### config.mk
export PLATFORM = ihp-sg13g2
export DESIGN_NAME = pixel_write_combiner
export DESIGN_NICKNAME = d
export VERILOG_FILES = /design/src/rtl/pixel_write_combiner.sv
export SDC_FILE = /design/constraint.sdc
export NUM_CORES = 1
export LEC_CHECK = 0
export ABC_AREA = 1
export BUFFER_PORTS_ARGS = -buffer_cell sg13g2_buf_4
export CAP_MARGIN = 20
export CORE_ASPECT_RATIO = 1.75
export CORE_MARGIN = 20
export CORE_UTILIZATION = 25
export CTS_CLUSTER_SIZE = 5
export DETAILED_ROUTE_END_ITERATION = 10
export GPL_TIMING_DRIVEN = 1
export SYNTH_ARGS = -nofsm -noshare
export SYNTH_HDL_FRONTEND = slang
export SYNTH_SLANG_ARGS = --single-unit
### constraint.sdc
create_clock -name clock_in -period 4 [get_ports clock_in]
set_clock_uncertainty 0.05 [all_clocks]
set_input_delay 0 -clock clock_in [delete_from_list [all_inputs] [get_ports clock_in]]
set_output_delay 0 -clock clock_in [all_outputs]
set_load 0.05 [all_outputs]
### src/rtl/pixel_write_combiner.sv
// Pixel write combiner: folds 4-bit pixel writes into masked 16-bit word writes
// and queues them for the frame buffer write port under a ready handshake.
module pwc_nibble_lane (
    input  logic       fresh_i,
    input  logic       hit_i,
    input  logic [3:0] pix_i,
    input  logic [3:0] cur_data_i,
    input  logic       cur_mask_i,
    output logic [3:0] nxt_data_o,
    output logic       nxt_mask_o
);
    // A fresh word starts from zero so unwritten nibbles go out as 0.
    assign nxt_data_o = hit_i ? pix_i : (fresh_i ? 4'h0 : cur_data_i);
    assign nxt_mask_o = hit_i | (~fresh_i & cur_mask_i);
endmodule

module pixel_write_combiner #(
    parameter int FIFO_DEPTH        = 4,
    parameter int IDLE_FLUSH_CYCLES = 16,
    parameter int PIXEL_LIMIT       = 256000
) (
    input  logic        clock_in,
    input  logic        reset_n_in,
    input  logic        pixel_write_enable_in,
    input  logic [17:0] pixel_write_address_in,
    input  logic [3:0]  pixel_write_data_in,
    input  logic        flush_in,
    input  logic        clear_status_in,
    input  logic        mem_ready_in,
    output logic        mem_write_enable_out,
    output logic [15:0] mem_address_out,
    output logic [15:0] mem_data_out,
    output logic [3:0]  mem_nibble_mask_out,
    output logic        busy_out,
    output logic        overflow_out
);
    localparam int            PW       = $clog2(FIFO_DEPTH);
    localparam int            IW       = $clog2(IDLE_FLUSH_CYCLES + 1);
    localparam logic [PW:0]   FULL_CNT = (PW + 1)'(FIFO_DEPTH);
    localparam logic [IW-1:0] IDLE_MAX = IW'(IDLE_FLUSH_CYCLES);
    localparam logic [17:0]   LIMIT_C  = 18'(PIXEL_LIMIT);

    typedef struct packed {
        logic [15:0] addr;
        logic [15:0] data;
        logic [3:0]  mask;
    } word_t;

    logic            en_q;
    logic [17:0]     last_addr_q;
    word_t           acc_q, acc_d;
    logic            acc_v_q, acc_v_d;
    logic [IW-1:0]   idle_q, idle_d;
    logic            ovf_q, ovf_d;
    word_t           fifo_q [FIFO_DEPTH];
    logic [PW-1:0]   wr_q, rd_q;
    logic [PW:0]     cnt_q;

    logic            cap, cap_ok, same_word, push, fresh;
    logic            full, empty, pop, wr_en, drop;
    logic [15:0]     cap_word;
    logic [1:0]      cap_lane;
    logic [3:0][3:0] lane_data_d;
    logic [3:0]      lane_mask_d;
    word_t           head;

    // A held enable with an unchanged address is one pixel, not many.
    assign cap       = pixel_write_enable_in & (~en_q | (pixel_write_address_in != last_addr_q));
    assign cap_ok    = cap & (pixel_write_address_in < LIMIT_C);
    assign cap_word  = pixel_write_address_in[17:2];
    assign cap_lane  = pixel_write_address_in[1:0];
    assign same_word = acc_q.addr == cap_word;

    assign push  = acc_v_q & ((&acc_q.mask) | flush_in | (idle_q == IDLE_MAX) | (cap_ok & ~same_word));
    assign fresh = push | ~acc_v_q;

    for (genvar n = 0; n < 4; n++) begin : g_lane
        pwc_nibble_lane u_lane (
            .fresh_i    (fresh),
            .hit_i      (cap_ok && (cap_lane == 2'(n))),
            .pix_i      (pixel_write_data_in),
            .cur_data_i (acc_q.data[4*n +: 4]),
            .cur_mask_i (acc_q.mask[n]),
            .nxt_data_o (lane_data_d[n]),
            .nxt_mask_o (lane_mask_d[n])
        );
    end

    assign full  = cnt_q == FULL_CNT;
    assign empty = cnt_q == '0;
    assign pop   = ~empty & mem_ready_in;
    assign wr_en = push & (~full | pop);
    assign drop  = push & full & ~pop;

    always_comb begin
        acc_d      = acc_q;
        acc_d.addr = cap_ok ? cap_word : acc_q.addr;
        acc_d.data = lane_data_d;
        acc_d.mask = lane_mask_d;
        acc_v_d    = cap_ok | (acc_v_q & ~push);
        idle_d     = idle_q;
        if (cap || !acc_v_q || push)
            idle_d = '0;
        else if (idle_q != IDLE_MAX)
            idle_d = idle_q + IW'(1);
        // A drop in the same cycle as a clear keeps the flag set.
        ovf_d = drop | (ovf_q & ~clear_status_in);
    end

    always_ff @(posedge clock_in or negedge reset_n_in) begin
        if (!reset_n_in) begin
            en_q        <= 1'b0;
            last_addr_q <= '0;
            acc_q       <= '0;
            acc_v_q     <= 1'b0;
            idle_q      <= '0;
            ovf_q       <= 1'b0;
            wr_q        <= '0;
            rd_q        <= '0;
            cnt_q       <= '0;
        end else begin
            en_q    <= pixel_write_enable_in;
            acc_q   <= acc_d;
            acc_v_q <= acc_v_d;
            idle_q  <= idle_d;
            ovf_q   <= ovf_d;
            if (cap)
                last_addr_q <= pixel_write_address_in;
            if (wr_en)
                wr_q <= wr_q + PW'(1);
            if (pop)
                rd_q <= rd_q + PW'(1);
            cnt_q <= cnt_q + (PW + 1)'(wr_en) - (PW + 1)'(pop);
        end
    end

    always_ff @(posedge clock_in) begin
        if (wr_en)
            fifo_q[wr_q] <= acc_q;
    end

    assign head                 = fifo_q[rd_q];
    assign mem_write_enable_out = ~empty;
    assign mem_address_out      = empty ? '0 : head.addr;
    assign mem_data_out         = empty ? '0 : head.data;
    assign mem_nibble_mask_out  = empty ? '0 : head.mask;
    assign busy_out             = acc_v_q | ~empty;
    assign overflow_out         = ovf_q;
endmodule

### ihp-sg13g2_excerpts/config.mk
# Excerpt of ihp-sg13g2/config.mk
# A value set with ?= is a default, which the design's own settings replace.
export DONT_USE_CELLS += \
sg13g2_lgcp_1 \
sg13g2_sighold \
sg13g2_slgcp_1 \
sg13g2_dfrbp_2
export IO_PLACER_V ?= Metal2
export IO_PLACER_H ?= Metal3
export CORE_MARGIN ?= 17.5
export PLACE_DENSITY ?= 0.65
export MIN_ROUTING_LAYER    ?= Metal2
export MAX_ROUTING_LAYER    ?= Metal5
### ihp-sg13g2_excerpts/tech.lef
# Excerpt of ihp-sg13g2/lef/sg13g2_tech.lef
LAYER Metal2
  TYPE ROUTING ;
  DIRECTION VERTICAL ;
  PITCH 0.48 ;
  WIDTH 0.20 ;
END Metal2
LAYER Metal3
  TYPE ROUTING ;
  DIRECTION HORIZONTAL ;
  PITCH 0.42 ;
  WIDTH 0.20 ;
END Metal3
LAYER Metal4
  TYPE ROUTING ;
  DIRECTION VERTICAL ;
  PITCH 0.48 ;
  WIDTH 0.20 ;
END Metal4
LAYER Metal5
  TYPE ROUTING ;
  DIRECTION HORIZONTAL ;
  PITCH 0.42 ;
  WIDTH 0.20 ;
END Metal5
# Excerpt of ihp-sg13g2/lef/sg13g2_stdcell.lef
SITE CoreSite
  CLASS CORE ;
  SIZE 0.48 BY 3.78 ;
END CoreSite
### ihp-sg13g2_excerpts/setRC.tcl
# Excerpt of ihp-sg13g2/setRC.tcl
# Resistance in kohm and capacitance in pF, per um of wire. Final timing uses extracted values instead.
set_layer_rc -layer Metal2 -resistance 2.53519E-03 -capacitance 1.69121E-04
set_layer_rc -layer Metal3 -resistance 1.54329E-03 -capacitance 1.82832E-04
set_layer_rc -layer Metal4 -resistance 6.31424E-04 -capacitance 1.66454E-04
set_layer_rc -layer Metal5 -resistance 6.84051E-04 -capacitance 8.57431E-05
set_wire_rc -signal -resistance 2.07259E-03 -capacitance 1.73072E-04
set_wire_rc -clock -resistance 2.48603E-03 -capacitance 1.44812E-04
### ihp-sg13g2_excerpts/cells.lib
/* An excerpt, not the whole library; the values are those that the flow read. Cells: for some kinds
   of gate, the type with the most total area after synthesis (run 1). It also covers part of the
   worst setup path after synthesis (run 1). Some of that path's arcs have their delay table, in
   full. Other cells, attributes and tables are omitted. */
/* ihp-sg13g2/lib/sg13g2_stdcell_typ_1p20V_25C.lib */
library (sg13g2_stdcell_typ_1p20V_25C) {
  delay_model : table_lookup;
  capacitive_load_unit (1,pf);
  leakage_power_unit : "1pW";
  time_unit : "1ns";
  voltage_unit : "1V";
  input_threshold_pct_fall : 50;
  input_threshold_pct_rise : 50;
  nom_temperature : 25;
  nom_voltage : 1.2;
  output_threshold_pct_fall : 50;
  output_threshold_pct_rise : 50;
  slew_lower_threshold_pct_fall : 20;
  slew_lower_threshold_pct_rise : 20;
  slew_upper_threshold_pct_fall : 80;
  slew_upper_threshold_pct_rise : 80;
  operating_conditions (sg13g2_stdcell_typ_1p20V_25C) {
    process : 1;
    temperature : 25;
    voltage : 1.2;
  }
  lu_table_template (TIMING_DELAY_7x7ds1) {
    variable_1 : input_net_transition;
    variable_2 : total_output_net_capacitance;
  }
  cell (sg13g2_a21oi_1) {
    area : 9.072;
    cell_leakage_power : 114.477;
    pin (Y) {
      direction : "output";
      function : "!((A1*A2)+B1)";
      max_capacitance : 0.3;
    }
    pin (A1) {
      direction : "input";
      capacitance : 0.00301392;
    }
    pin (A2) {
      direction : "input";
      capacitance : 0.00304949;
    }
    pin (B1) {
      direction : "input";
      capacitance : 0.00287829;
    }
  }
  cell (sg13g2_buf_16) {
    area : 45.36;
    cell_leakage_power : 1385.39;
    pin (X) {
      direction : "output";
      function : "A";
      max_capacitance : 4.8;
      timing () {
        related_pin : "A";
        timing_sense : positive_unate;
        timing_type : combinational;
        cell_fall (TIMING_DELAY_7x7ds1) {
          index_1 ("0.0186, 0.0966, 0.174, 0.3294, 0.6408, 1.263, 2.5074");
          index_2 ("0.001, 0.3744, 0.624, 1.0368, 1.728, 2.88, 4.8");
          values ( \
            "0.0631229, 0.12956, 0.165312, 0.223308, 0.320019, 0.480939, 0.749005", \
            "0.100157, 0.167888, 0.203552, 0.261638, 0.358405, 0.519348, 0.78702", \
            "0.124746, 0.194519, 0.230303, 0.288416, 0.385101, 0.546034, 0.813954", \
            "0.160312, 0.234926, 0.270804, 0.328902, 0.425571, 0.586231, 0.854067", \
            "0.208986, 0.292811, 0.329244, 0.386726, 0.482565, 0.643289, 0.910704", \
            "0.26891, 0.367907, 0.406347, 0.464199, 0.560185, 0.719694, 0.985989", \
            "0.346639, 0.465055, 0.50836, 0.569306, 0.66554, 0.826143, 1.0922" \
          );
        }
      }
    }
    pin (A) {
      direction : "input";
      capacitance : 0.0170499;
    }
  }
  cell (sg13g2_dfrbpq_1) {
    area : 48.9888;
    cell_leakage_power : 510.516;
    pin (Q) {
      direction : "output";
      function : "IQ";
      max_capacitance : 0.3;
    }
    pin (CLK) {
      direction : "input";
      capacitance : 0.00276968;
    }
    pin (D) {
      direction : "input";
      capacitance : 0.00141962;
    }
    pin (RESET_B) {
      direction : "input";
      capacitance : 0.00508666;
    }
    ff (IQ,IQN) {
      clear : "RESET_B'";
      clocked_on : "CLK";
      next_state : "D";
    }
  }
  cell (sg13g2_nand2_1) {
    area : 7.2576;
    cell_leakage_power : 81.2456;
    pin (Y) {
      direction : "output";
      function : "!(A*B)";
      max_capacitance : 0.3;
      timing () {
        related_pin : "B";
        timing_sense : negative_unate;
        timing_type : combinational;
        cell_rise (TIMING_DELAY_7x7ds1) {
          index_1 ("0.0186, 0.0966, 0.174, 0.3294, 0.6408, 1.263, 2.5074");
          index_2 ("0.001, 0.0234, 0.039, 0.0648, 0.108, 0.18, 0.3");
          values ( \
            "0.0264791, 0.090237, 0.133536, 0.204924, 0.324401, 0.523744, 0.855106", \
            "0.0522366, 0.133473, 0.178013, 0.249646, 0.36911, 0.568743, 0.899858", \
            "0.0659379, 0.1681, 0.217453, 0.29175, 0.411651, 0.610547, 0.942475", \
            "0.0840519, 0.222351, 0.284003, 0.369849, 0.497313, 0.699015, 1.03054", \
            "0.106256, 0.301444, 0.384298, 0.495999, 0.649235, 0.869541, 1.20945", \
            "0.131124, 0.403961, 0.522651, 0.673976, 0.877915, 1.15026, 1.53505", \
            "0.154918, 0.530652, 0.699457, 0.919187, 1.20134, 1.57142, 2.06205" \
          );
        }
      }
    }
    pin (A) {
      direction : "input";
      capacitance : 0.00288593;
    }
    pin (B) {
      direction : "input";
      capacitance : 0.00297812;
    }
  }
  cell (sg13g2_nor2b_2) {
    area : 12.7008;
    pin (Y) {
      direction : "output";
      function : "!(A+!B_N)";
      max_capacitance : 0.6;
      timing () {
        related_pin : "A";
        timing_sense : negative_unate;
        timing_type : combinational;
        cell_rise (TIMING_DELAY_7x7ds1) {
          index_1 ("0.0186, 0.0966, 0.174, 0.3294, 0.6408, 1.263, 2.5074");
          index_2 ("0.001, 0.0468, 0.078, 0.1296, 0.216, 0.36, 0.6");
          values ( \
            "0.0307219, 0.166918, 0.257092, 0.405377, 0.653767, 1.06762, 1.75655", \
            "0.0513053, 0.202243, 0.292557, 0.441398, 0.690123, 1.10406, 1.79484", \
            "0.0617032, 0.235822, 0.327424, 0.476224, 0.724669, 1.13937, 1.82792", \
            "0.0761514, 0.293664, 0.394833, 0.548381, 0.797729, 1.21153, 1.90119", \
            "0.0947806, 0.380969, 0.505954, 0.681406, 0.944173, 1.36145, 2.05083", \
            "0.118572, 0.500238, 0.662401, 0.883606, 1.19224, 1.64553, 2.34493", \
            "0.148311, 0.654464, 0.874507, 1.16672, 1.56439, 2.11179, 2.89584" \
          );
        }
      }
    }
    pin (A) {
      direction : "input";
      capacitance : 0.00567165;
    }
    pin (B_N) {
      direction : "input";
      capacitance : 0.00268047;
    }
  }
  cell (sg13g2_o21ai_1) {
    area : 9.072;
    cell_leakage_power : 126.64;
    pin (Y) {
      direction : "output";
      function : "!((A1+A2)*B1)";
      max_capacitance : 0.3;
    }
    pin (A1) {
      direction : "input";
      capacitance : 0.00337155;
    }
    pin (A2) {
      direction : "input";
      capacitance : 0.0033406;
    }
    pin (B1) {
      direction : "input";
      capacitance : 0.00320963;
    }
  }
}
# The excerpt's cells in the synthesized netlist (run 1)
[synth_cells_by_type] cell_type="dfrbpq_1" n=213 total_area_um2=10434.6
[synth_cells_by_type] cell_type="o21ai_1" n=225 total_area_um2=2041.2
[synth_cells_by_type] cell_type="nand2_1" n=155 total_area_um2=1124.9
[synth_cells_by_type] cell_type="a21oi_1" n=83 total_area_um2=753.0
[synth_cells_by_type] cell_type="buf_16" n=16 total_area_um2=725.8
[synth_cells_by_type] cell_type="nor2b_2" n=1 total_area_um2=12.7
[synth_cells_by_type] cell_type="other types (25)" n=451 total_area_um2=4131.3
[synth_cells_by_type] cell_type="all cells" n=1144 total_area_um2=19223.5

# Slew, load and delay along the worst setup path after synthesis (run 1)
# No wires, ideal clock.
[synth_launch] path_kind="register -> register" launch_clock_arrival_ns=0.0000
[synth_arcs] cell_type="dfrbpq_1" arc="CLK -> Q" edge_in_out="rise -> rise" in_slew_ns=0.0000 fanout=3 load_cap_pF=0.0290 cell_delay_ns=0.2281 out_arrival_ns=0.2281
[synth_arcs] cell_type="nand2_1" arc="B -> Y" edge_in_out="rise -> fall" in_slew_ns=0.1257 fanout=1 load_cap_pF=0.0029 cell_delay_ns=0.0744 out_arrival_ns=0.3025
[synth_arcs] cell_type="nand2_1" arc="B -> Y" edge_in_out="fall -> rise" in_slew_ns=0.0414 fanout=1 load_cap_pF=0.0030 cell_delay_ns=0.0402 out_arrival_ns=0.3426
[synth_arcs] cell_type="nor2_1" arc="B -> Y" edge_in_out="rise -> fall" in_slew_ns=0.0302 fanout=1 load_cap_pF=0.0055 cell_delay_ns=0.0362 out_arrival_ns=0.3789
[synth_arcs] cell_type="nand2_2" arc="A -> Y" edge_in_out="fall -> rise" in_slew_ns=0.0296 fanout=1 load_cap_pF=0.0030 cell_delay_ns=0.0261 out_arrival_ns=0.4050
[synth_arcs] cell_type="nor2_1" arc="A -> Y" edge_in_out="rise -> fall" in_slew_ns=0.0226 fanout=1 load_cap_pF=0.0055 cell_delay_ns=0.0371 out_arrival_ns=0.4420
[synth_arcs] cell_type="nand2_2" arc="A -> Y" edge_in_out="fall -> rise" in_slew_ns=0.0285 fanout=1 load_cap_pF=0.0031 cell_delay_ns=0.0260 out_arrival_ns=0.4680
[synth_arcs] cell_type="nand4_1" arc="D -> Y" edge_in_out="rise -> fall" in_slew_ns=0.0207 fanout=1 load_cap_pF=0.0055 cell_delay_ns=0.1194 out_arrival_ns=0.5874
[synth_arcs] cell_type="nand2_2" arc="A -> Y" edge_in_out="fall -> rise" in_slew_ns=0.0996 fanout=4 load_cap_pF=0.0145 cell_delay_ns=0.0662 out_arrival_ns=0.6537
[synth_arcs] cell_type="nand3_1" arc="A -> Y" edge_in_out="rise -> fall" in_slew_ns=0.0538 fanout=3 load_cap_pF=0.0160 cell_delay_ns=0.1504 out_arrival_ns=0.8041
[synth_arcs] cell_type="nor2b_2" arc="A -> Y" edge_in_out="fall -> rise" in_slew_ns=0.1557 fanout=3 load_cap_pF=0.0165 cell_delay_ns=0.1162 out_arrival_ns=0.9203
[synth_arcs] cell_type="nand2_2" arc="A -> Y" edge_in_out="rise -> fall" in_slew_ns=0.1046 fanout=1 load_cap_pF=0.0168 cell_delay_ns=0.0925 out_arrival_ns=1.0128
[synth_arcs] cell_type="buf_16" arc="A -> X" edge_in_out="fall -> fall" in_slew_ns=0.0741 fanout=9 load_cap_pF=0.1230 cell_delay_ns=0.1115 out_arrival_ns=1.1243
[synth_arcs] cell_type="buf_16" arc="A -> X" edge_in_out="fall -> fall" in_slew_ns=0.0402 fanout=10 load_cap_pF=0.0409 cell_delay_ns=0.0805 out_arrival_ns=1.2048
[synth_arcs] cell_type="o21ai_1" arc="A2 -> Y" edge_in_out="fall -> rise" in_slew_ns=0.0243 fanout=1 load_cap_pF=0.0014 cell_delay_ns=0.0635 out_arrival_ns=1.2683
[synth_capture] arrival_ns=1.2683 t_required_ns=3.8230 slack_ns=2.5546

==> flow_summary.yaml, run 1 <==
sta:
  min_period_ns: 2.22
  fin_ws_ns: 1.78
  timing.fmax_mhz: 451
  final-hold-violation-count: 0
  setup_viol: 0
  worst_pin_slew_ns: 0.544
  drv_fanout: 0
  fin_tns_setup_ns: 0
  slew_violations: 0
  finalCritPeriodShare_pct: 55.4
  whs_ns: 0.166
  max_slew_margin_pct: 78.3
  grt_setup_unrepaired: "no"
yosys:
  synth-main-ff-cell: "dfrbpq_1"
  synthesis.area_um2: 19200
  yosysWarnings: 1
  synthTopCellsByArea: "dfrbpq_1, o21ai_1, nand2_1"
  synth_top_cell_by_area: "dfrbpq_1"
  synth_cell_type_count: 31
  synth_seq_area_share_pct: 54.3
  syn_inst: 1144
  synth_common_cells: "o21ai_1, dfrbpq_1, nand2_1"
  synth_seq_cells: 213
  synth_most_common_cell: "o21ai_1"
  netlist.area_leader.share_pct: 54.3
  syn_area_per_cell_um2: 16.8
worst_hold_path:
  hold_class: "in2reg"
  min_path_cells: 6
detailed_routing:
  drt-initial-drc-count: 417
  first_pass_iters: 5
  vias: 8369
  via_per_inst: 5.68
  wl_per_cell_um: 25.7
  totalWireLength_um: 37900
  drc: 0
  ant_nets: 0
global_routing:
  gr-usage-all-layers_pct: 5.00
  overflow: 0
  antenna_found_initial: 0
  grt_pass1_vias: 8395
  grt_pass1_wl_um: 58400
  grt_max_degree: 9
cells_and_area:
  nets: 1498
  diodes: 0
  nFillCells: 4992
  utilization_pct: 31.3
  area_growth_pct: 23.7
  fin_cells: 1474
  layout-drive-gt1-share_pct: 15.8
die:
  start_util_pct: 25.3
  rows: 96
  die_width_um: 250
  tap-cell-count: 0
  io_pins: 67
  core_area_um2: 75900
  die_h_um: 407
  dieArea_um2: 102000
worst_setup_path:
  cp.arrival_ns: 2.30
  startpoint_type: "input pin"
  crit_type: "in2reg"
  required_ns: 4.09
  critPathMaxFanout: 7
  rr_worst_depth: 18
  end_kind: "register"
pwr:
  sequentialPowerShare_pct: 42.5
  p_per_area_nw_per_um2: 397
  vdd_ir_drop_max_mv: 8.56
  p_sw_share_pct: 28.3
  p_comb_share_pct: 27.1
  p_int_mw: 6.76
  leakage_nw: 3410
  p_clk_share_pct: 30.4
  switching_power_mw: 2.68
cts:
  clockBufferDepth: 3
  htreeDepth: 3
  clock_latency_ns: 0.27
  cts_tree: "done"
  cts_setup_buffers: 0
  clk_pin_slew_ns: 0.02
  clock_sinks: 213
  ctsResizeCount: 0
  cts_root_buf: "buf_16"
  cts_buffers: 52
placement:
  gp_congestion: 0.482
  numPortBuffers: 66
  pre_cts_ws_ns: 1.81
  dp_cells: 1387
  hpwl_um: 29400
run:
  cap_violations: 0
outcome:
  status: "finished, final reports clean"
==> kinds of logic after synthesis <==
logic type / Yosys count / synth area share (%)
AND/OR/NAND/NOR: 411 / 18.8
other: 1 / 0.0378
XOR/XNOR: 30 / 2.27
buffers and inverters: 178 / 9.93
flip-flops: 213 / 54.3
AO/OA/AOI/OAI: 311 / 14.7
==> layout by cell type (no fill, tap or decap), drive strengths merged <==
cell type / count
xor2: 20
nand4: 4
a22oi: 2
dlygate4sd3: 29
xnor2: 10
inv: 112
nand3: 42
nand2: 236
nor4: 1
buf: 224
a21oi: 84
nor2b: 3
and4: 1
nor3: 11
o21ai: 225
tiehi: 144
dfrbpq: 213
and3: 1
nor2: 37
nand2b: 75
==> registers in the layout (all words and copies together) (netlist names), 2 cells and up <==
name	flops
rd_q	2
wr_q	2
fifo_q	144
acc_q	36
last_addr_q	18
idle_q	5
cnt_q	3
==> worst paths after layout <==
check                                            from                      end  slack (ns)
max                        pixel_write_address_in[13]  fifo_q[1][33]$_DFFE_PP_        1.78
min reg2reg                       idle_q[0]$_DFF_PN0_      idle_q[0]$_DFF_PN0_        0.23
min                                          flush_in    acc_q[18]$_DFFE_PN0P_        0.17
min in group asynchronous                  reset_n_in    acc_q[20]$_DFFE_PN0P_        0.29
max in group asynchronous                  reset_n_in     acc_q[5]$_DFFE_PN0P_        2.85
max reg2reg                last_addr_q[3]$_DFFE_PN0P_  fifo_q[1][33]$_DFFE_PP_        1.80
==> worst max-delay path: stages <==
cell and delay, ns:
dlygate4sd3_1 0.35, buf_4 0.11, nand2b_1 0.09, nand2_1 0.06, nor2_1 0.11, nand3_1 0.11
nor2_2 0.08, nand2_2 0.06, nand4_1 0.07, nand2_2 0.09, nand3_1 0.11, nor2b_2 0.09
nand2_2 0.08, buf_1 0.20, buf_1 0.18, buf_1 0.20, buf_1 0.20, nand2_2 0.07
o21ai_1 0.04
==> power by group through the flow <==
stage                     combinational (mW)  clock [mW]  sequential (mW)
after floorplan                         1.89           0             3.96
after global placement                  2.55           0             4.02
after detailed placement                2.57           0             4.03
after CTS                               2.61        2.89             4.01
after global routing                    2.84        2.97             4.06
final                                   2.56        2.87             4.01
==> layout make-up <==
class                           count  area [um2]  area share [%]
Tie cell                          144        1050            4.39
Timing Repair Buffer              196        2160            9.10
Inverter                          111         673            2.83
Clock inverter                      1        7.26          0.0305
Multi-Input combinational cell    752        6870            28.9
Clock buffer                       57        2590            10.9
Sequential cell                   213       10400            43.9
==> through the flow <==
step	cell area (um2)	power, mW
2_1_floorplan	20300	5.85
3_3_place_gp	20700	6.57
3_5_place_dp	20700	6.60
4_1_cts	23800	9.51
5_1_grt	23800	9.87
6_report	23800	9.44
==> metal layers <==
metal,GRT usage (%),routed length [um],vias up,part of all wire (%)
Metal3,7.04,15000,143,40
Metal2,13.6,22000,3808,58
Metal5,0,0,-,0
Metal1,-,-,4418,-
Metal4,0.0383,918,0,2.4
==> what timing repair did <==
action / in CTS / in global routing
hold buffers: 29 / 0
endpoints found under the hold margin: 61 / 0
endpoints found under the setup margin: 0 / 0
No activity file was read; power rests on OpenSTA's default activity.
==> run 2, diff against run 1 <==
==> constraint.sdc (replaced) <==
create_clock -name clock_in -period 1.8 [get_ports clock_in]
set_clock_uncertainty 0.05 [all_clocks]
set_input_delay 0 -clock clock_in [delete_from_list [all_inputs] [get_ports clock_in]]
set_output_delay 0 -clock clock_in [all_outputs]
set_load 0.05 [all_outputs]
==> flow_summary.yaml, run 2 (synthesized netlist as in run 1, its figures left out) <==
worst_setup_path:
  cp.arrival_ns: 1.81
  cp_slowest_cell: "dlygate4sd3_1"
  crit_type: "in2reg"
  critPathMaxFanout: 8
  required_ns: 1.88
  startpoint_type: "input pin"
  reg2reg_from: "last_addr_q[14]$_DFFE_PN0P_"
  startpoint: "pixel_write_address_in[14]"
  crit_path_cell_trace: "dlygate4sd3_1, buf_4, xor2_1, nor2_1, nand2_2, nor2_1, nand2_2, nand4_1, nand2_2, nand3_1, buf_1, nor2_2, nand2_2, buf_8, buf_4, o21ai_1"
  cpMostUsedCell: "nand2_2"
  end_kind: "register"
  critPathMaxStageDelay_ns: 0.35
cells_and_area:
  utilization_pct: 32.6
  area_growth_pct: 28.7
  reg_top3: "fifo_q (144), acc_q (36), last_addr_q (18)"
  nets: 1536
  diodes: 0
  largest_reg_flops: 144
  layout-drive-gt1-share_pct: 20.0
  final_common_cell: "o21ai_1"
  largest-register: "fifo_q"
  nFillCells: 4952
  final_cell_mix: "o21ai_1, dfrbpq_1, nand2_1"
cts:
  clock_sinks: 213
  cts_tree: "done"
  cts_buffers: 52
  htreeDepth: 3
  clk_pin_slew_ns: 0.02
  clock_latency_ns: 0.27
  clockBufferDepth: 3
  cts_root_buf: "buf_16"
worst_hold_path:
  hold_class: "in2reg"
  hp-start: "pixel_write_enable_in"
sta:
  drv_fanout: 0
  finalCritPeriodShare_pct: 96.1
  setup_viol: 0
  grt_setup_unrepaired: "yes"
  min_period_ns: 1.73
  whs_ns: 0.168
  max_slew_margin_pct: 86.7
  worst_pin_slew_ns: 0.333
  final-hold-violation-count: 0
  slew_violations: 0
  timing.fmax_mhz: 578
global_routing:
  gr-usage-all-layers_pct: 5.12
  grt_pass1_wl_um: 59600
  grt_max_degree: 9
  antenna_found_initial: 0
  grt_pass1_vias: 8432
  overflow: 0
die:
  rows: 96
  start_util_pct: 25.3
  core_area_um2: 75900
  io_pins: 67
  die_h_um: 407
  tap-cell-count: 0
  dieArea_um2: 102000
  die_width_um: 250
detailed_routing:
  via_per_inst: 5.62
  drc: 0
  metal4WireLength_um: 554
  first_pass_iters: 4
  ant_nets: 0
  dr_wl_metal3_um: 15400
  vias: 8494
  drt-initial-drc-count: 439
  wl_metal2_um: 23400
  wl_per_cell_um: 26.0
  totalWireLength_um: 39400
pwr:
  vdd_ir_drop_max_mv: 11.8
  p_per_area_nw_per_um2: 872
  leakage_nw: 3370
outcome:
  status: "finished, final reports clean"
placement:
  numPortBuffers: 66
  hpwl_um: 30200
  gp_congestion: 0.485
run:
  cap_violations: 0
## run 2: cell types whose count changed in the layout (fill, tap and decap cells not counted), moves of 2 or more
cell      delta
buf_1       -24
buf_16       +4
buf_2       +20
buf_4       +17
buf_8       +22
dfrbpq_1     -4
dfrbpq_2     +4
nand2_1      -2
nand2_2      +2
## run 2: critical path, delay by kind of cell
family | cells | cell delay, ns
AOI/OAI and AO/OA | 1 | 0.09
buffers and inverters | 5 | 0.80
xor gates and xnor gates | 1 | 0.14
and+or+nand+nor | 9 | 0.77
## run 2: repair_timing
item / 4_1_cts / 5_1_grt
hold buffers: 28 / 0
pin swaps: 0 / 10
gates cloned: 0 / 0
setup endpoints to repair: 1 / 148
gates resized for setup: 0 / 53
endpoints found under the hold margin: 60 / 0
setup buffers: 2 / 9
## run 2: power breakdown
group / internal, mW / switching (mW)
logic: 2.50 / 3.77
clock network: 4.59 / 1.80
registers: 8.38 / 0.538
total: 15.5 / 6.11
## run 2: final cells by class
cell class              instances  area, um2  area share (%)
clock buffers                  57       2590            10.5
clock inverters                 1       7.26          0.0293
inverters                     111        673            2.72
multi-input cells             752       6880            27.8
flip-flops and latches        213      10400            42.2
tie cells                     144       1050            4.22
repair buffers                234       3100            12.5
## run 2: through the flow
| step | setup TNS, ns | total power [mW] | std cells | cell area, um2 | setup WS, ns |
|---|---|---|---|---|---|
| 2_1_floorplan | 0 | 13.0 | 1287 | 20300 | 0.355 |
| 3_3_place_gp | 0 | 14.9 | 1415 | 21200 | 0.0340 |
| 4_1_cts | 0 | 21.5 | 1503 | 24300 | 0.00559 |
| 6_report | 0 | 21.6 | 1512 | 24700 | 0.0708 |
| 5_1_grt | -0.609 | 22.6 | 1512 | 24700 | -0.0528 |
| 3_5_place_dp | 0 | 15.0 | 1415 | 21200 | 0.00717 |
## run 2: worst paths after layout
kind,slack (ns),to,cells past startpoint
worst max register to register,0.09,fifo_q[2][33]$_DFFE_PP_,14
min in group asynchronous,0.34,acc_q[21]$_DFFE_PN0P_,2
worst min register to register,0.22,idle_q[0]$_DFF_PN0_,1
worst max-delay path,0.07,fifo_q[2][33]$_DFFE_PP_,16
max in group asynchronous,0.79,last_addr_q[14]$_DFFE_PN0P_,4
worst min-delay path,0.17,en_q$_DFF_PN0_,2
## run 2: metal layers
metal / part of all wire, % / vias up / track usage (%)
Metal3: 39 / 113 / 7.00
Metal4: 1.4 / 0 / 0.0425
Metal2: 60 / 3880 / 14.2
Metal1: - / 4501 / -
Metal5: 0 / - / 0
